`src/rtl/bcd_pkg.sv`:
```
// Shared types and constants for the sequential binary-to-BCD converter.
package bcd_pkg;

  typedef enum logic {
    IDLE  = 1'b0,
    SHIFT = 1'b1
  } state_t;

  localparam int unsigned BCD_NIBBLE = 4;

  // Decoder code for "all segments off"; consumers substitute it where blank[i]=1.
  localparam logic [BCD_NIBBLE-1:0] DIGIT_BLANK = 4'hF;

endpackage

```
`src/rtl/bcd_add3.sv`:
```
// Per-digit shift-and-add-3 corrector: nibbles of 5 or more get +3 before the shift.
import bcd_pkg::*;

module bcd_add3 (
  input  logic [BCD_NIBBLE-1:0] nib,
  output logic [BCD_NIBBLE-1:0] nib_c
);

  always_comb begin
    nib_c = (nib >= 4'd5) ? (nib + 4'd3) : nib;
  end

endmodule

```
`src/rtl/bcd_convert_seq.sv`:
```
// Sequential binary-to-BCD converter, one shift per clock, with sign, leading-zero
// blank mask and overflow flag for the 7-segment display path.
import bcd_pkg::*;

module bcd_convert_seq #(
  parameter int unsigned WIDTH  = 10,
  parameter int unsigned DIGITS = 4
) (
  input  logic                       CLOCK_50,
  input  logic                       RESET_N,
  input  logic                       start,
  input  logic [WIDTH-1:0]           bin,
  input  logic                       neg,
  output logic                       busy,
  output logic                       done,
  output logic [BCD_NIBBLE*DIGITS-1:0] bcd,
  output logic                       sign,
  output logic [DIGITS-1:0]          blank,
  output logic                       ovf
);

  localparam int unsigned BCDW = DIGITS * BCD_NIBBLE;
  localparam int unsigned SRW  = BCDW + WIDTH;
  localparam int unsigned CW   = $clog2(WIDTH) + 1;

  state_t           state, state_d;
  logic [CW-1:0]    cnt, cnt_d;
  logic [SRW-1:0]   sr, sr_d, sr_corr, sr_shift;
  logic             neg_q, neg_d;
  logic             acc, acc_d, acc_next;
  logic             busy_d, done_d, sign_d, ovf_d;
  logic [BCDW-1:0]  bcd_d, dig_new;
  logic [DIGITS-1:0] blank_d, blank_new;

  // Correct every BCD nibble in parallel; the binary tail passes through untouched.
  assign sr_corr[WIDTH-1:0] = sr[WIDTH-1:0];

  for (genvar g = 0; g < int'(DIGITS); g++) begin : g_add3
    bcd_add3 u_add3 (
      .nib   (sr[WIDTH + g*BCD_NIBBLE +: BCD_NIBBLE]),
      .nib_c (sr_corr[WIDTH + g*BCD_NIBBLE +: BCD_NIBBLE])
    );
  end

  always_comb begin
    sr_shift = {sr_corr[SRW-2:0], 1'b0};
    acc_next = acc | sr_corr[SRW-1];
    dig_new  = sr_shift[SRW-1 -: BCDW];
  end

  // A digit is blanked while it and every digit above it are zero; units never blank.
  always_comb begin
    logic seen;
    seen      = 1'b0;
    blank_new = '0;
    for (int i = int'(DIGITS) - 1; i >= 1; i--) begin
      if (dig_new[i*BCD_NIBBLE +: BCD_NIBBLE] != '0) seen = 1'b1;
      blank_new[i] = ~seen;
    end
  end

  always_comb begin
    state_d = state;
    cnt_d   = cnt;
    sr_d    = sr;
    neg_d   = neg_q;
    acc_d   = acc;
    busy_d  = busy;
    done_d  = 1'b0;
    bcd_d   = bcd;
    sign_d  = sign;
    blank_d = blank;
    ovf_d   = ovf;
    case (state)
      IDLE: begin
        if (start) begin
          sr_d    = {{BCDW{1'b0}}, bin};
          neg_d   = neg;
          cnt_d   = '0;
          acc_d   = 1'b0;
          busy_d  = 1'b1;
          state_d = SHIFT;
        end
      end
      SHIFT: begin
        sr_d  = sr_shift;
        acc_d = acc_next;
        cnt_d = cnt + CW'(1);
        if (cnt == CW'(WIDTH - 1)) begin
          bcd_d   = dig_new;
          blank_d = blank_new;
          sign_d  = neg_q;
          ovf_d   = acc_next;
          done_d  = 1'b1;
          busy_d  = 1'b0;
          state_d = IDLE;
        end
      end
      default: state_d = IDLE;
    endcase
  end

  always_ff @(posedge CLOCK_50) begin
    if (!RESET_N) begin
      state <= IDLE;
      cnt   <= '0;
      sr    <= '0;
      neg_q <= 1'b0;
      acc   <= 1'b0;
      busy  <= 1'b0;
      done  <= 1'b0;
      bcd   <= '0;
      sign  <= 1'b0;
      blank <= '0;
      ovf   <= 1'b0;
    end else begin
      state <= state_d;
      cnt   <= cnt_d;
      sr    <= sr_d;
      neg_q <= neg_d;
      acc   <= acc_d;
      busy  <= busy_d;
      done  <= done_d;
      bcd   <= bcd_d;
      sign  <= sign_d;
      blank <= blank_d;
      ovf   <= ovf_d;
    end
  end

endmodule

```
`config.mk`:
```
export PLATFORM = ihp-sg13g2
export DESIGN_NAME = bcd_convert_seq
export DESIGN_NICKNAME = d
export VERILOG_FILES = /design/src/rtl/bcd_pkg.sv /design/src/rtl/bcd_add3.sv /design/src/rtl/bcd_convert_seq.sv
export SDC_FILE = /design/constraint.sdc
export NUM_CORES = 1
export LEC_CHECK = 0
export ABC_AREA = 0
export BUFFER_PORTS_ARGS = -buffer_cell sg13g2_buf_2
export CAP_MARGIN = 20
export CORE_UTILIZATION = 40
export CTS_CLUSTER_DIAMETER = 60
export DETAILED_ROUTE_END_ITERATION = 16
export GPL_ROUTABILITY_DRIVEN = 0
export PLACE_DENSITY = 0.69
export SLEW_MARGIN = 20
export SYNTH_ARGS = -nofsm -noshare
export SYNTH_HDL_FRONTEND = slang
export SYNTH_SLANG_ARGS = --single-unit
```
`constraint.sdc`:
```
create_clock -name CLOCK_50 -period 1.15 [get_ports CLOCK_50]
set_input_delay 0.115 -clock CLOCK_50 [delete_from_list [all_inputs] [get_ports CLOCK_50]]
set_output_delay 0.115 -clock CLOCK_50 [all_outputs]
set_load 0.05 [all_outputs]
```
`ihp-sg13g2_excerpts/config.mk`:
```
# Some lines of ihp-sg13g2/config.mk
# A value set with ?= is a default, which the design's own settings replace.
export DONT_USE_CELLS += \
sg13g2_lgcp_1 \
sg13g2_sighold \
sg13g2_slgcp_1 \
sg13g2_dfrbp_2
export IO_PLACER_V ?= Metal2
export IO_PLACER_H ?= Metal3
export CORE_MARGIN ?= 17.5
export PLACE_DENSITY ?= 0.65
export MIN_ROUTING_LAYER    ?= Metal2
export MAX_ROUTING_LAYER    ?= Metal5
```
`ihp-sg13g2_excerpts/tech.lef`:
```
# Some lines of ihp-sg13g2/lef/sg13g2_tech.lef
LAYER Metal2
  TYPE ROUTING ;
  DIRECTION VERTICAL ;
  PITCH 0.48 ;
  WIDTH 0.20 ;
END Metal2
LAYER Metal3
  TYPE ROUTING ;
  DIRECTION HORIZONTAL ;
  PITCH 0.42 ;
  WIDTH 0.20 ;
END Metal3
LAYER Metal4
  TYPE ROUTING ;
  DIRECTION VERTICAL ;
  PITCH 0.48 ;
  WIDTH 0.20 ;
END Metal4
LAYER Metal5
  TYPE ROUTING ;
  DIRECTION HORIZONTAL ;
  PITCH 0.42 ;
  WIDTH 0.20 ;
END Metal5
# Some lines of ihp-sg13g2/lef/sg13g2_stdcell.lef
SITE CoreSite
  CLASS CORE ;
  SIZE 0.48 BY 3.78 ;
END CoreSite
```
`ihp-sg13g2_excerpts/setRC.tcl`:
```
# Some lines of ihp-sg13g2/setRC.tcl
# kohm/um and pF/um, for estimates until the routed wires are extracted.
set_layer_rc -layer Metal2 -resistance 2.53519E-03 -capacitance 1.69121E-04
set_layer_rc -layer Metal3 -resistance 1.54329E-03 -capacitance 1.82832E-04
set_layer_rc -layer Metal4 -resistance 6.31424E-04 -capacitance 1.66454E-04
set_layer_rc -layer Metal5 -resistance 6.84051E-04 -capacitance 8.57431E-05
set_wire_rc -signal -resistance 2.07259E-03 -capacitance 1.73072E-04
set_wire_rc -clock -resistance 2.48603E-03 -capacitance 1.44812E-04
```
`ihp-sg13g2_excerpts/cells.lib`:
```
/* Excerpt of the cell library that the flow read, with its values unchanged. Cells: for some kinds
   of gate, the type with the most total area after synthesis (run 1). Some cells of the worst setup
   path after layout (run 1) are included. Delay tables are given for some arcs of that path. The
   other tables are samples, cut to their first index points. Everything else is left out. */
/* ihp-sg13g2/lib/sg13g2_stdcell_typ_1p20V_25C.lib */
library (sg13g2_stdcell_typ_1p20V_25C) {
  delay_model : table_lookup;
  capacitive_load_unit (1,pf);
  leakage_power_unit : "1pW";
  time_unit : "1ns";
  voltage_unit : "1V";
  nom_temperature : 25;
  nom_voltage : 1.2;
  operating_conditions (sg13g2_stdcell_typ_1p20V_25C) {
    process : 1;
    temperature : 25;
    voltage : 1.2;
  }
  power_lut_template (POWER_7x7ds1) {
    variable_1 : input_transition_time;
    variable_2 : total_output_net_capacitance;
  }
  lu_table_template (TIMING_DELAY_7x7ds1) {
    variable_1 : input_net_transition;
    variable_2 : total_output_net_capacitance;
  }
  power_lut_template (passive_POWER_7x1ds1) {
    variable_1 : input_transition_time;
  }
  cell (sg13g2_a21oi_1) {
    area : 9.072;
    cell_leakage_power : 114.477;
    pin (Y) {
      direction : "output";
      function : "!((A1*A2)+B1)";
      max_capacitance : 0.3;
      internal_power () {
        related_pin : "B1";
        rise_power (POWER_7x7ds1) {
          index_1 ("0.0186, 0.0966, 0.174");
          index_2 ("0.001, 0.0234");
          values ( \
            "0.00220478, 0.00264468", \
            "0.00214634, 0.00240001", \
            "0.00229774, 0.00232475" \
          );
        }
      }
    }
    pin (A1) {
      direction : "input";
      capacitance : 0.00301392;
    }
    pin (A2) {
      direction : "input";
      capacitance : 0.00304949;
    }
    pin (B1) {
      direction : "input";
      capacitance : 0.00287829;
    }
  }
  cell (sg13g2_and2_1) {
    area : 9.072;
    pin (X) {
      direction : "output";
      function : "(A*B)";
      max_capacitance : 0.3;
      timing () {
        related_pin : "B";
        timing_sense : positive_unate;
        timing_type : combinational;
        cell_rise (TIMING_DELAY_7x7ds1) {
          index_1 ("0.0186, 0.0966, 0.174, 0.3294, 0.6408, 1.263, 2.5074");
          index_2 ("0.001, 0.0234, 0.039, 0.0648, 0.108, 0.18, 0.3");
          values ( \
            "0.0708644, 0.139707, 0.183297, 0.254913, 0.374553, 0.573992, 0.906072", \
            "0.101782, 0.171414, 0.21506, 0.286705, 0.406499, 0.60576, 0.938076", \
            "0.12286, 0.19369, 0.237393, 0.309169, 0.428788, 0.628273, 0.960245", \
            "0.153264, 0.226618, 0.270243, 0.341977, 0.461873, 0.661303, 0.993491", \
            "0.194895, 0.275986, 0.319144, 0.390797, 0.510158, 0.709518, 1.04161", \
            "0.249501, 0.343695, 0.388548, 0.460117, 0.57928, 0.778562, 1.11102", \
            "0.321032, 0.436225, 0.485923, 0.559083, 0.679413, 0.879465, 1.2122" \
          );
        }
      }
    }
    pin (A) {
      direction : "input";
      capacitance : 0.00254256;
    }
    pin (B) {
      direction : "input";
      capacitance : 0.00253612;
    }
  }
  cell (sg13g2_dfrbpq_1) {
    area : 48.9888;
    cell_leakage_power : 510.516;
    pin (Q) {
      direction : "output";
      function : "IQ";
      max_capacitance : 0.3;
    }
    pin (CLK) {
      direction : "input";
      capacitance : 0.00276968;
      internal_power () {
        rise_power (passive_POWER_7x1ds1) {
          index_1 ("0.0186, 0.0966, 0.174");
          values ( \
            "0.0110468, 0.0106605, 0.0106869" \
          );
        }
      }
    }
    pin (D) {
      direction : "input";
      capacitance : 0.00141962;
    }
    pin (RESET_B) {
      direction : "input";
      capacitance : 0.00508666;
    }
    ff (IQ,IQN) {
      clear : "RESET_B'";
      clocked_on : "CLK";
      next_state : "D";
    }
  }
  cell (sg13g2_nand2_1) {
    area : 7.2576;
    cell_leakage_power : 81.2456;
    pin (Y) {
      direction : "output";
      function : "!(A*B)";
      max_capacitance : 0.3;
    }
    pin (A) {
      direction : "input";
      capacitance : 0.00288593;
    }
    pin (B) {
      direction : "input";
      capacitance : 0.00297812;
    }
  }
  cell (sg13g2_nor2_1) {
    area : 7.2576;
    cell_leakage_power : 82.9235;
    pin (Y) {
      direction : "output";
      function : "!(A+B)";
      max_capacitance : 0.3;
    }
    pin (A) {
      direction : "input";
      capacitance : 0.00304068;
    }
    pin (B) {
      direction : "input";
      capacitance : 0.00291906;
    }
  }
  cell (sg13g2_o21ai_1) {
    area : 9.072;
    pin (Y) {
      direction : "output";
      function : "!((A1+A2)*B1)";
      max_capacitance : 0.3;
      timing () {
        related_pin : "A1";
        timing_sense : negative_unate;
        timing_type : combinational;
        cell_rise (TIMING_DELAY_7x7ds1) {
          index_1 ("0.0186, 0.0966, 0.174, 0.3294, 0.6408, 1.263, 2.5074");
          index_2 ("0.001, 0.0234, 0.039, 0.0648, 0.108, 0.18, 0.3");
          values ( \
            "0.0668415, 0.223627, 0.330984, 0.508018, 0.804765, 1.29807, 2.12143", \
            "0.0953483, 0.256032, 0.363672, 0.540956, 0.837477, 1.33134, 2.15476", \
            "0.113884, 0.283765, 0.391799, 0.569293, 0.86581, 1.36012, 2.18272", \
            "0.14018, 0.334521, 0.447091, 0.626565, 0.923634, 1.41808, 2.24234", \
            "0.177062, 0.419033, 0.545726, 0.737104, 1.04045, 1.5361, 2.35958", \
            "0.230108, 0.545586, 0.69841, 0.92049, 1.25197, 1.76604, 2.59242", \
            "0.311662, 0.729801, 0.929623, 1.20332, 1.59581, 2.17108, 3.04503" \
          );
        }
      }
    }
    pin (A1) {
      direction : "input";
      capacitance : 0.00337155;
    }
    pin (A2) {
      direction : "input";
      capacitance : 0.0033406;
    }
    pin (B1) {
      direction : "input";
      capacitance : 0.00320963;
    }
  }
}
```
The excerpt's cells in the synthesized netlist (run 1):

Instances and area
* dfrbpq_1: number 57, area 2792.4 um^2
* a21oi_1: number 50, area 453.6 um^2
* nor2_1: number 40, area 290.3 um^2
* nand2_1: number 37, area 268.5 um^2
* o21ai_1: number 21, area 190.5 um^2
* and2_1: number 9, area 81.6 um^2
* types not in the excerpt (21): number 118, area 1213.8 um^2
* total: number 332, area 5290.7 um^2

Cell delays on the worst setup path of the routed design (run 1):

With extracted wires. A load is pins plus wire; the timer also models wire resistance, so a delay can differ from the table's value at that load.

* path type: flip-flop to flip-flop
* launch clock arrival: 0.3366 ns

Arc by arc
* dfrbpq_1: timing arc CLK -> Q, edges rise -> fall, input wire delay 0.0000 ns, input transition 0.0309 ns, output load 0.0181 pF, cell delay 0.2019 ns
* nand3b_1: timing arc A_N -> Y, edges fall -> fall, input wire delay 0.0002 ns, input transition 0.0633 ns, output load 0.0129 pF, cell delay 0.1673 ns
* or3_2: timing arc C -> X, edges fall -> fall, input wire delay 0.0000 ns, input transition 0.1300 ns, output load 0.0288 pF, cell delay 0.2437 ns
* buf_4: timing arc A -> X, edges fall -> fall, input wire delay 0.0005 ns, input transition 0.0821 ns, output load 0.0332 pF, cell delay 0.1153 ns
* o21ai_1: timing arc A1 -> Y, edges fall -> rise, input wire delay 0.0005 ns, input transition 0.0403 ns, output load 0.0050 pF, cell delay 0.1030 ns
* and2_1: timing arc B -> X, edges rise -> rise, input wire delay 0.0000 ns, input transition 0.0894 ns, output load 0.0026 pF, cell delay 0.1038 ns

* data arrival time: 1.2730 ns
* data required time: 1.3701 ns
* slack: 0.0971 ns

==> results of run 1 <==
-- flip-flops by register name (all words and copies together) (netlist names) --
signal and count:
acc 1, neg_q 1, blank 3, state 1
sign 1, bcd 16, done 1, cnt 5
sr 26, busy 1, ovf 1
-- power groups by stage --
stage | sequential [mW] | clock [mW] | combinational (mW)
floorplan | 2.76 | 0 | 0.121
global placement | 2.76 | 0 | 0.171
detailed placement | 2.76 | 0 | 0.174
CTS | 2.73 | 1.70 | 0.176
global route | 2.73 | 1.81 | 0.203
finish | 2.73 | 1.66 | 0.180
-- cells by family after synthesis --
kind of cell	count (synthesis)	synth area share
AO/OA/AOI/OAI	75	0.1306
XOR/XNOR	4	0.01097
buffers and inverters	40	0.05933
flip-flops	57	0.5278
multiplexers	14	0.04801
other	2	0.002744
AND/OR/NAND/NOR	140	0.2205
-- worst reg2reg max path: cells and delay by family, from the launching register on --
kind | cells | stage delay, ns
AND/OR/NAND/NOR | 3 | 0.51
flip-flops | 1 | 0.20
buffers and inverters | 1 | 0.12
AO/OA/AOI/OAI | 1 | 0.10
-- per-layer routing --
metal	wire, um	share of wire
Metal2	4900	0.53
Metal3	4135	0.45
Metal4	210	0.023
Metal5	0	0
-- worst paths after layout --
path / start / endpoint / slack, ns / depth (start not counted)
worst min register to register: blank[1]$_SDFFE_PN0P_ / blank[1]$_SDFFE_PN0P_ / 0.29 / 2
worst max register to register: cnt[1]$_SDFFE_PN0P_ / bcd[15]$_SDFFE_PN0P_ / 0.1 / 5
worst max-delay path: cnt[1]$_SDFFE_PN0P_ / bcd[15]$_SDFFE_PN0P_ / 0.1 / 5
worst min-delay path: RESET_N / busy$_SDFFE_PN0P_ / 0.02 / 3
-- placed cells by master, fill, tap and decap left out, types with 3 or more instances in the layout --
cell	instances
a21oi_1	50
and2_1	9
buf_1	34
buf_2	40
buf_4	4
buf_8	16
dfrbpq_1	56
inv_1	24
mux2_1	14
nand2_1	37
nand2b_1	5
nand3_1	8
nand3b_1	4
nand4_1	3
nor2_1	40
nor3_1	26
o21ai_1	21
or2_1	3
tiehi	57
xnor2_1	4
-- final cells by class --
type | instances | area (um^2)
multi-input combinational | 233 | 2179
inverter | 17 | 92.53
fill | 780 | 6407
timing repair buffer | 79 | 685.8
clock inverter | 7 | 38.10
tie | 58 | 420.9
clock buffer | 17 | 391.9
sequential | 57 | 2794
-- stage by stage --
stage / setup WS, ns / instances / power (mW)
global placement: 0.06847 / 439 / 2.928
CTS: 0.0002101 / 464 / 4.604
floorplan: 0.1406 / 388 / 2.879
detailed placement: 0.02492 / 439 / 2.932
global route: 0.007652 / 468 / 4.746
finish: 0.09710 / 468 / 4.572
-- timing repair --
item                                    CTS  global route
endpoints found under the setup margin    0            19
hold endpoints to repair                  1             1
hold buffers                              1             1
resized for setup                         0             4
setup buffers                             0             3
==> impl_results.md, run 1 <==
- CP max stage delay: 0.24 ns
- Finish-stage setup viols: 0
- Pint: 3.854 mW
- CTS Sinks: 57
- Peak VDD IR: 9947 uV
- Worst path cell trace: nand3b_1, or3_2, buf_4, o21ai_1, and2_1
- Core footprint: 13,010 um^2
- Synthesized instance count: 332
- Vias in the first global route: 2,581
- Sw power: 717.6 uW
- Initial Util: 0.4067
- Crit-path slowest cell: or3_2
- Slew margin rel.: 0.9143
- Final critical-path required period: 1.053 ns
- Worst skew pair latency: 0.34 ns
- GR Overflow Total: 0
- Critical Path RT: 1.37 ns
- Distinct cell type count after synthesis: 27
- Total Routed Length: 9247 um
- DIE WIDTH: 150.0 um
- Clock tree buffer depth: 2
- Outcome: complete, but fails checks
- Startpoint Class: flip-flop
- Sum of buffers and inverters on the critical path: 1
- Top post-synthesis cells by count: dfrbpq_1 (57), a21oi_1 (50), nor2_1 (40)
- Clock power share: 0.363
- Layout cell share with drive strength beyond 1: 0.1368
- Period utilization: 0.9156
- Max Clk Rate: 0.9498 GHz
- CTS tree: done
- 1st-pass router iterations: 4
- CTS root buf: buf_4
- Syn. warnings: 1
- Layout area overhead: 24.79%
- Failing checks: max-fanout violations
- Ports: 38
- Most used flip-flop cell after synthesis: dfrbpq_1
- RSZ-0062 raised after global routing: no
- Max Cap Violations: 0
- Layout Nets: 477
- Largest net degree at the start of global routing: 17
- Vias post-DR: 2,506
- Most used routing layer: Metal2
- Switching share of total power: 0.1569
- TritonCTS Buffers: 17
- WL per Instance: 19.76 um
- Die area: 22,500 um^2
- Mean Syn Cell Area: 15.94 um^2
- Max-fanout violation count: 1
- Yosys reg bits: 57
- DRC: 0
- Worst path top cell family by delay: simple AND/OR/NAND/NOR gates
- Final Hold Viols: 0
- Reg power frac: 0.598
- Final core utilization: 0.5075
- Post-Layout Inst Area: 6603 um^2
- # Taps: 0
- Vias per cell: 5.355
- Count leader, synth: dfrbpq_1
- Leading area contributor after synthesis: dfrbpq_1
- Clock slew seen by the registers of the worst setup and hold paths: 0.03 ns
- H-tree depth: 4
- Worst Path Max Fanout: 8
- WP data arrival: 1.27 ns
- Metal4 Usage GRT: 0
- Dpl hpwl: 7114 um
- Lkg Pwr: 425.5 nW
- CP Class: flip-flop to flip-flop
- Top post-synthesis cells by area: dfrbpq_1 (53%), a21oi_1 (8.6%), nor2_1 (5.5%)
- Antenna Cells: 0
- Top-area cell type share of the netlist area: 0.5278
- Logic pwr share: 0.039
- Metal3 global-route usage: 0.09862
- Placed inst area: 6102 um^2
- Port buffer count: 36
- Worst hold margin: 0.01522 ns
- Die height: 150.0 um
- Metal2 Use GR: 0.1512
- First-pass GRT wire length: 15,350 um
- Pwr dens: 692.4 nW/um^2
- Slew @ Worst Pin: 0.2150 ns
- Global-route usage over all layers: 0.06103
- Worst setup EP type: flip-flop
- Worst clock skew: 0.007525 ns
- Mapped cell area: 5291 um^2
- Initial drt markers: 188
- Slew Limit Fails: 0
- Sequential-to-total area share from yosys stat: 0.5278
- Antenna violations before repair: 0
- HP Class: input port to flip-flop
- Row count: 30
- Final TNS setup: 0 ns
- Antenna-violating nets left: 0
(Power assumes the default switching activity.)
==> inputs of run 2 (changes only) <==
--- a/config.mk
+++ b/config.mk
@@ -12,7 +12,8 @@
 export CTS_CLUSTER_DIAMETER = 60
 export DETAILED_ROUTE_END_ITERATION = 16
 export GPL_ROUTABILITY_DRIVEN = 0
-export PLACE_DENSITY = 0.69
+export GPL_TIMING_DRIVEN = 0
+export PLACE_DENSITY = 0.68
 export SLEW_MARGIN = 20
 export SYNTH_ARGS = -nofsm -noshare
 export SYNTH_HDL_FRONTEND = slang
==> constraint.sdc (replaced) <==
create_clock -name CLOCK_50 -period 0.94 [get_ports CLOCK_50]
set_input_delay 0.094 -clock CLOCK_50 [delete_from_list [all_inputs] [get_ports CLOCK_50]]
set_output_delay 0.094 -clock CLOCK_50 [all_outputs]
set_load 0.05 [all_outputs]
==> run 2 against run 1 <==
The run ends with max-fanout violations, negative setup slack unresolved. Register-to-register slack lost 0.29 ns. Sequential cell count is the same. Sequential power up 23%. Final cell count increased by 7.1%. Clock skew is 0.0044 ns lower. Combinational power is 87% higher. Clock power rose by 23%. Design area is 14% higher. Routed wire length rose by 26%.
==> impl_results.md, run 2 (synthesis results as in run 1) <==
- Top sig layer: Metal4
- Antenna violations before repair: 0 (unchanged)
- TritonCTS Buffers: 17 (unchanged)
- WL Metal3: 4758 um (+15%)
- Worst clock skew: 0.003147 ns (-0.004379 ns)
- HP Class: input port to flip-flop
- Antenna-violating nets left: 0 (unchanged)
- Vias in the first global route: 2,719 (+5.3%)
- Pwr dens: 756.9 nW/um^2 (+9.3%)
- Final critical-path required period: 1.137 ns (+0.08365 ns)
- Final core utilization: 0.5810 (+0.07350)
- CTS tree: done
- Max-fanout violation count: 1 (unchanged)
- Die area: 22,500 um^2 (unchanged)
- Worst Path Max Fanout: 8 (unchanged)
- WL Metal2: 6308 um (+29%)
- Critical Path RT: 1.15 ns (-0.22 ns)
- Layout Nets: 510 (+6.9%)
- Max Cap Violations: 0 (unchanged)
- Largest net degree at the start of global routing: 17 (unchanged)
- First-pass GRT wire length: 17,600 um (+15%)
- Lkg Pwr: 390.4 nW (-8.3%)
- Slew margin rel.: 0.9130 (-0.001244)
- Post-Layout Inst Area: 7559 um^2 (+14%)
- DRC: 0 (unchanged)
- Peak VDD IR: 10,780 uV (+8.4%)
- Dpl ws: -0.8637 ns (-0.8887 ns)
- Total Routed Length: 11,670 um (+26%)
- Dpl hpwl: 8065 um (+13%)
- Failing checks: max-fanout violations, negative setup slack
- GR Overflow Total: 0 (unchanged)
- Vias post-DR: 2,724 (+8.7%)
- Crit-path slowest cell: dfrbpq_1
- Period utilization: 1.209 (+0.2935)
- Core footprint: 13,010 um^2 (unchanged)
- Crit path top cell by count: buf_16
- Port buffer count: 34 (-5.6%)
- Top flop regs: sr: 26 flops, bcd: 16 flops, cnt: 5 flops
- Max Clk Rate: 0.8799 GHz (-7.4%)
- WL per Instance: 23.30 um (+18%)
- Row count: 30 (unchanged)
- Outcome: complete, but fails checks
- WL Metal4: 606 um (+190%)
- # Taps: 0 (unchanged)
- Antenna Cells: 0 (unchanged)
- CP max stage delay: 0.20 ns (-0.04 ns)
- Layout cell share with drive strength beyond 1: 0.2854 (+0.1487)
- Initial drt markers: 173 (-8.0%)
- Layout area overhead: 42.87%
- RSZ-0062 raised after global routing: yes
- WP data arrival: 1.35 ns (+0.08 ns)
- Worst skew pair latency: 0.33 ns (about the same)
- Sum of buffers and inverters on the critical path: 4 (+3)
- Final TNS setup: -2.975 ns (-2.975 ns)
- Final Hold Viols: 0 (unchanged)
- Worst path cell trace: nand2b_2, or3_1, buf_8, buf_16, buf_16, buf_16, o21ai_1, and2_1
- Worst setup EP type: flip-flop
- Vias per cell: 5.437 (+1.5%)
- Slew @ Worst Pin: 0.2181 ns (+0.003119 ns)
- Most frequent cells in the layout: tiehi (57), buf_2 (51), dfrbpq_1 (51), a21oi_1 (38), buf_1 (35)
- Clock tree buffer depth: 2 (unchanged)
- Die height: 150.0 um (unchanged)
- Placed inst area: 6194 um^2 (+1.5%)
- Slew Limit Fails: 0 (unchanged)
- H-tree depth: 4 (unchanged)
- Setup WS post-layout: -0.1966 ns (-0.2937 ns)
- Finish-stage setup viols: 34 (+34)
- Most flop-heavy register: sr
- Worst path top cell family by delay: simple AND/OR/NAND/NOR gates
- Ports: 38 (unchanged)
- DIE WIDTH: 150.0 um (unchanged)
- CP Class: flip-flop to flip-flop
- Global-route usage over all layers: 0.07132 (+0.01028)
- CTS root buf: buf_4
- Startpoint Class: flip-flop
- 1st-pass router iterations: 4 (unchanged)
- Commonest non-fill, non-tap cell in the layout: tiehi
- CTS Sinks: 57 (unchanged)
- Worst hold margin: 0.03042 ns (+0.01519 ns)
- Clock slew seen by the registers of the worst setup and hold paths: 0.03 ns (about the same)
- Max FFs per register: 26 (unchanged)
- Initial Util: 0.4067 (unchanged)
-- run 2: cell count changes in the layout (fill, tap and decap cells not counted), moves of 12 or more --
cell     change
nor2_2      +13
nor3_1      -12
a21oi_1     -12
a21oi_2     +12
nor2_1      -13
buf_8       +14
nor3_2      +12
-- run 2: metrics by stage --
step                      total power, mW  cells
after global placement              3.583    422
after detailed placement            3.603    443
after floorplan                     3.522    388
after CTS                           5.710    488
final                               5.721    501
after global routing                5.923    501
-- run 2: what timing repair did --
item,in CTS,in global routing
pin swaps,21,16
setup endpoints to repair,55,54
hold buffers,2,0
gates resized for setup,80,40
endpoints found under the hold margin,3,0
setup buffers,21,16
-- run 2: layout make-up --
cell class	count	area [um^2]
Sequential cell	57	2803
Buffer	21	268.5
Inverter	17	97.98
Fill cell	707	5450
Tie cell	58	420.9
Clock buffer	17	391.9
Clock inverter	7	38.10
Timing Repair Buffer	91	1141
Multi-Input combinational cell	233	2397
-- run 2: worst reg2reg max path, stage by stage (launching register included) --
cell and delay [ns]:
dfrbpq_1 0.20, nand2b_2 0.13, or3_1 0.17, buf_8 0.09
buf_16 0.07, buf_16 0.07, buf_16 0.07, o21ai_1 0.10
and2_1 0.11
-- run 2: path summary, 6_finish.rpt --
path | start | to | slack, ns | cells past startpoint
hold / removal | neg | neg_q$_SDFFE_PN0P_ | 0.03 | 3
setup / recovery | cnt[2]$_SDFFE_PN0P_ | bcd[9]$_SDFFE_PN0P_ | -0.20 | 8
setup reg to reg | cnt[2]$_SDFFE_PN0P_ | bcd[9]$_SDFFE_PN0P_ | -0.20 | 8
hold reg to reg | blank[1]$_SDFFE_PN0P_ | blank[1]$_SDFFE_PN0P_ | 0.29 | 2
-- run 2: power by group --
| part | switching (mW) | total (mW) | internal (mW) |
|---|---|---|---|
| combinational | 0.179 | 0.337 | 0.158 |
| sequential | 0.0158 | 3.35 | 3.33 |
| clock | 0.736 | 2.04 | 1.30 |
-- run 2: per-layer routing --
| metal | track usage | up-vias |
|---|---|---|
| Metal3 | 0.1063 | 64 |
| Metal1 | - | 1441 |
| Metal4 | 0.001637 | 0 |
| Metal5 | 0 | - |
| Metal2 | 0.1866 | 1219 |
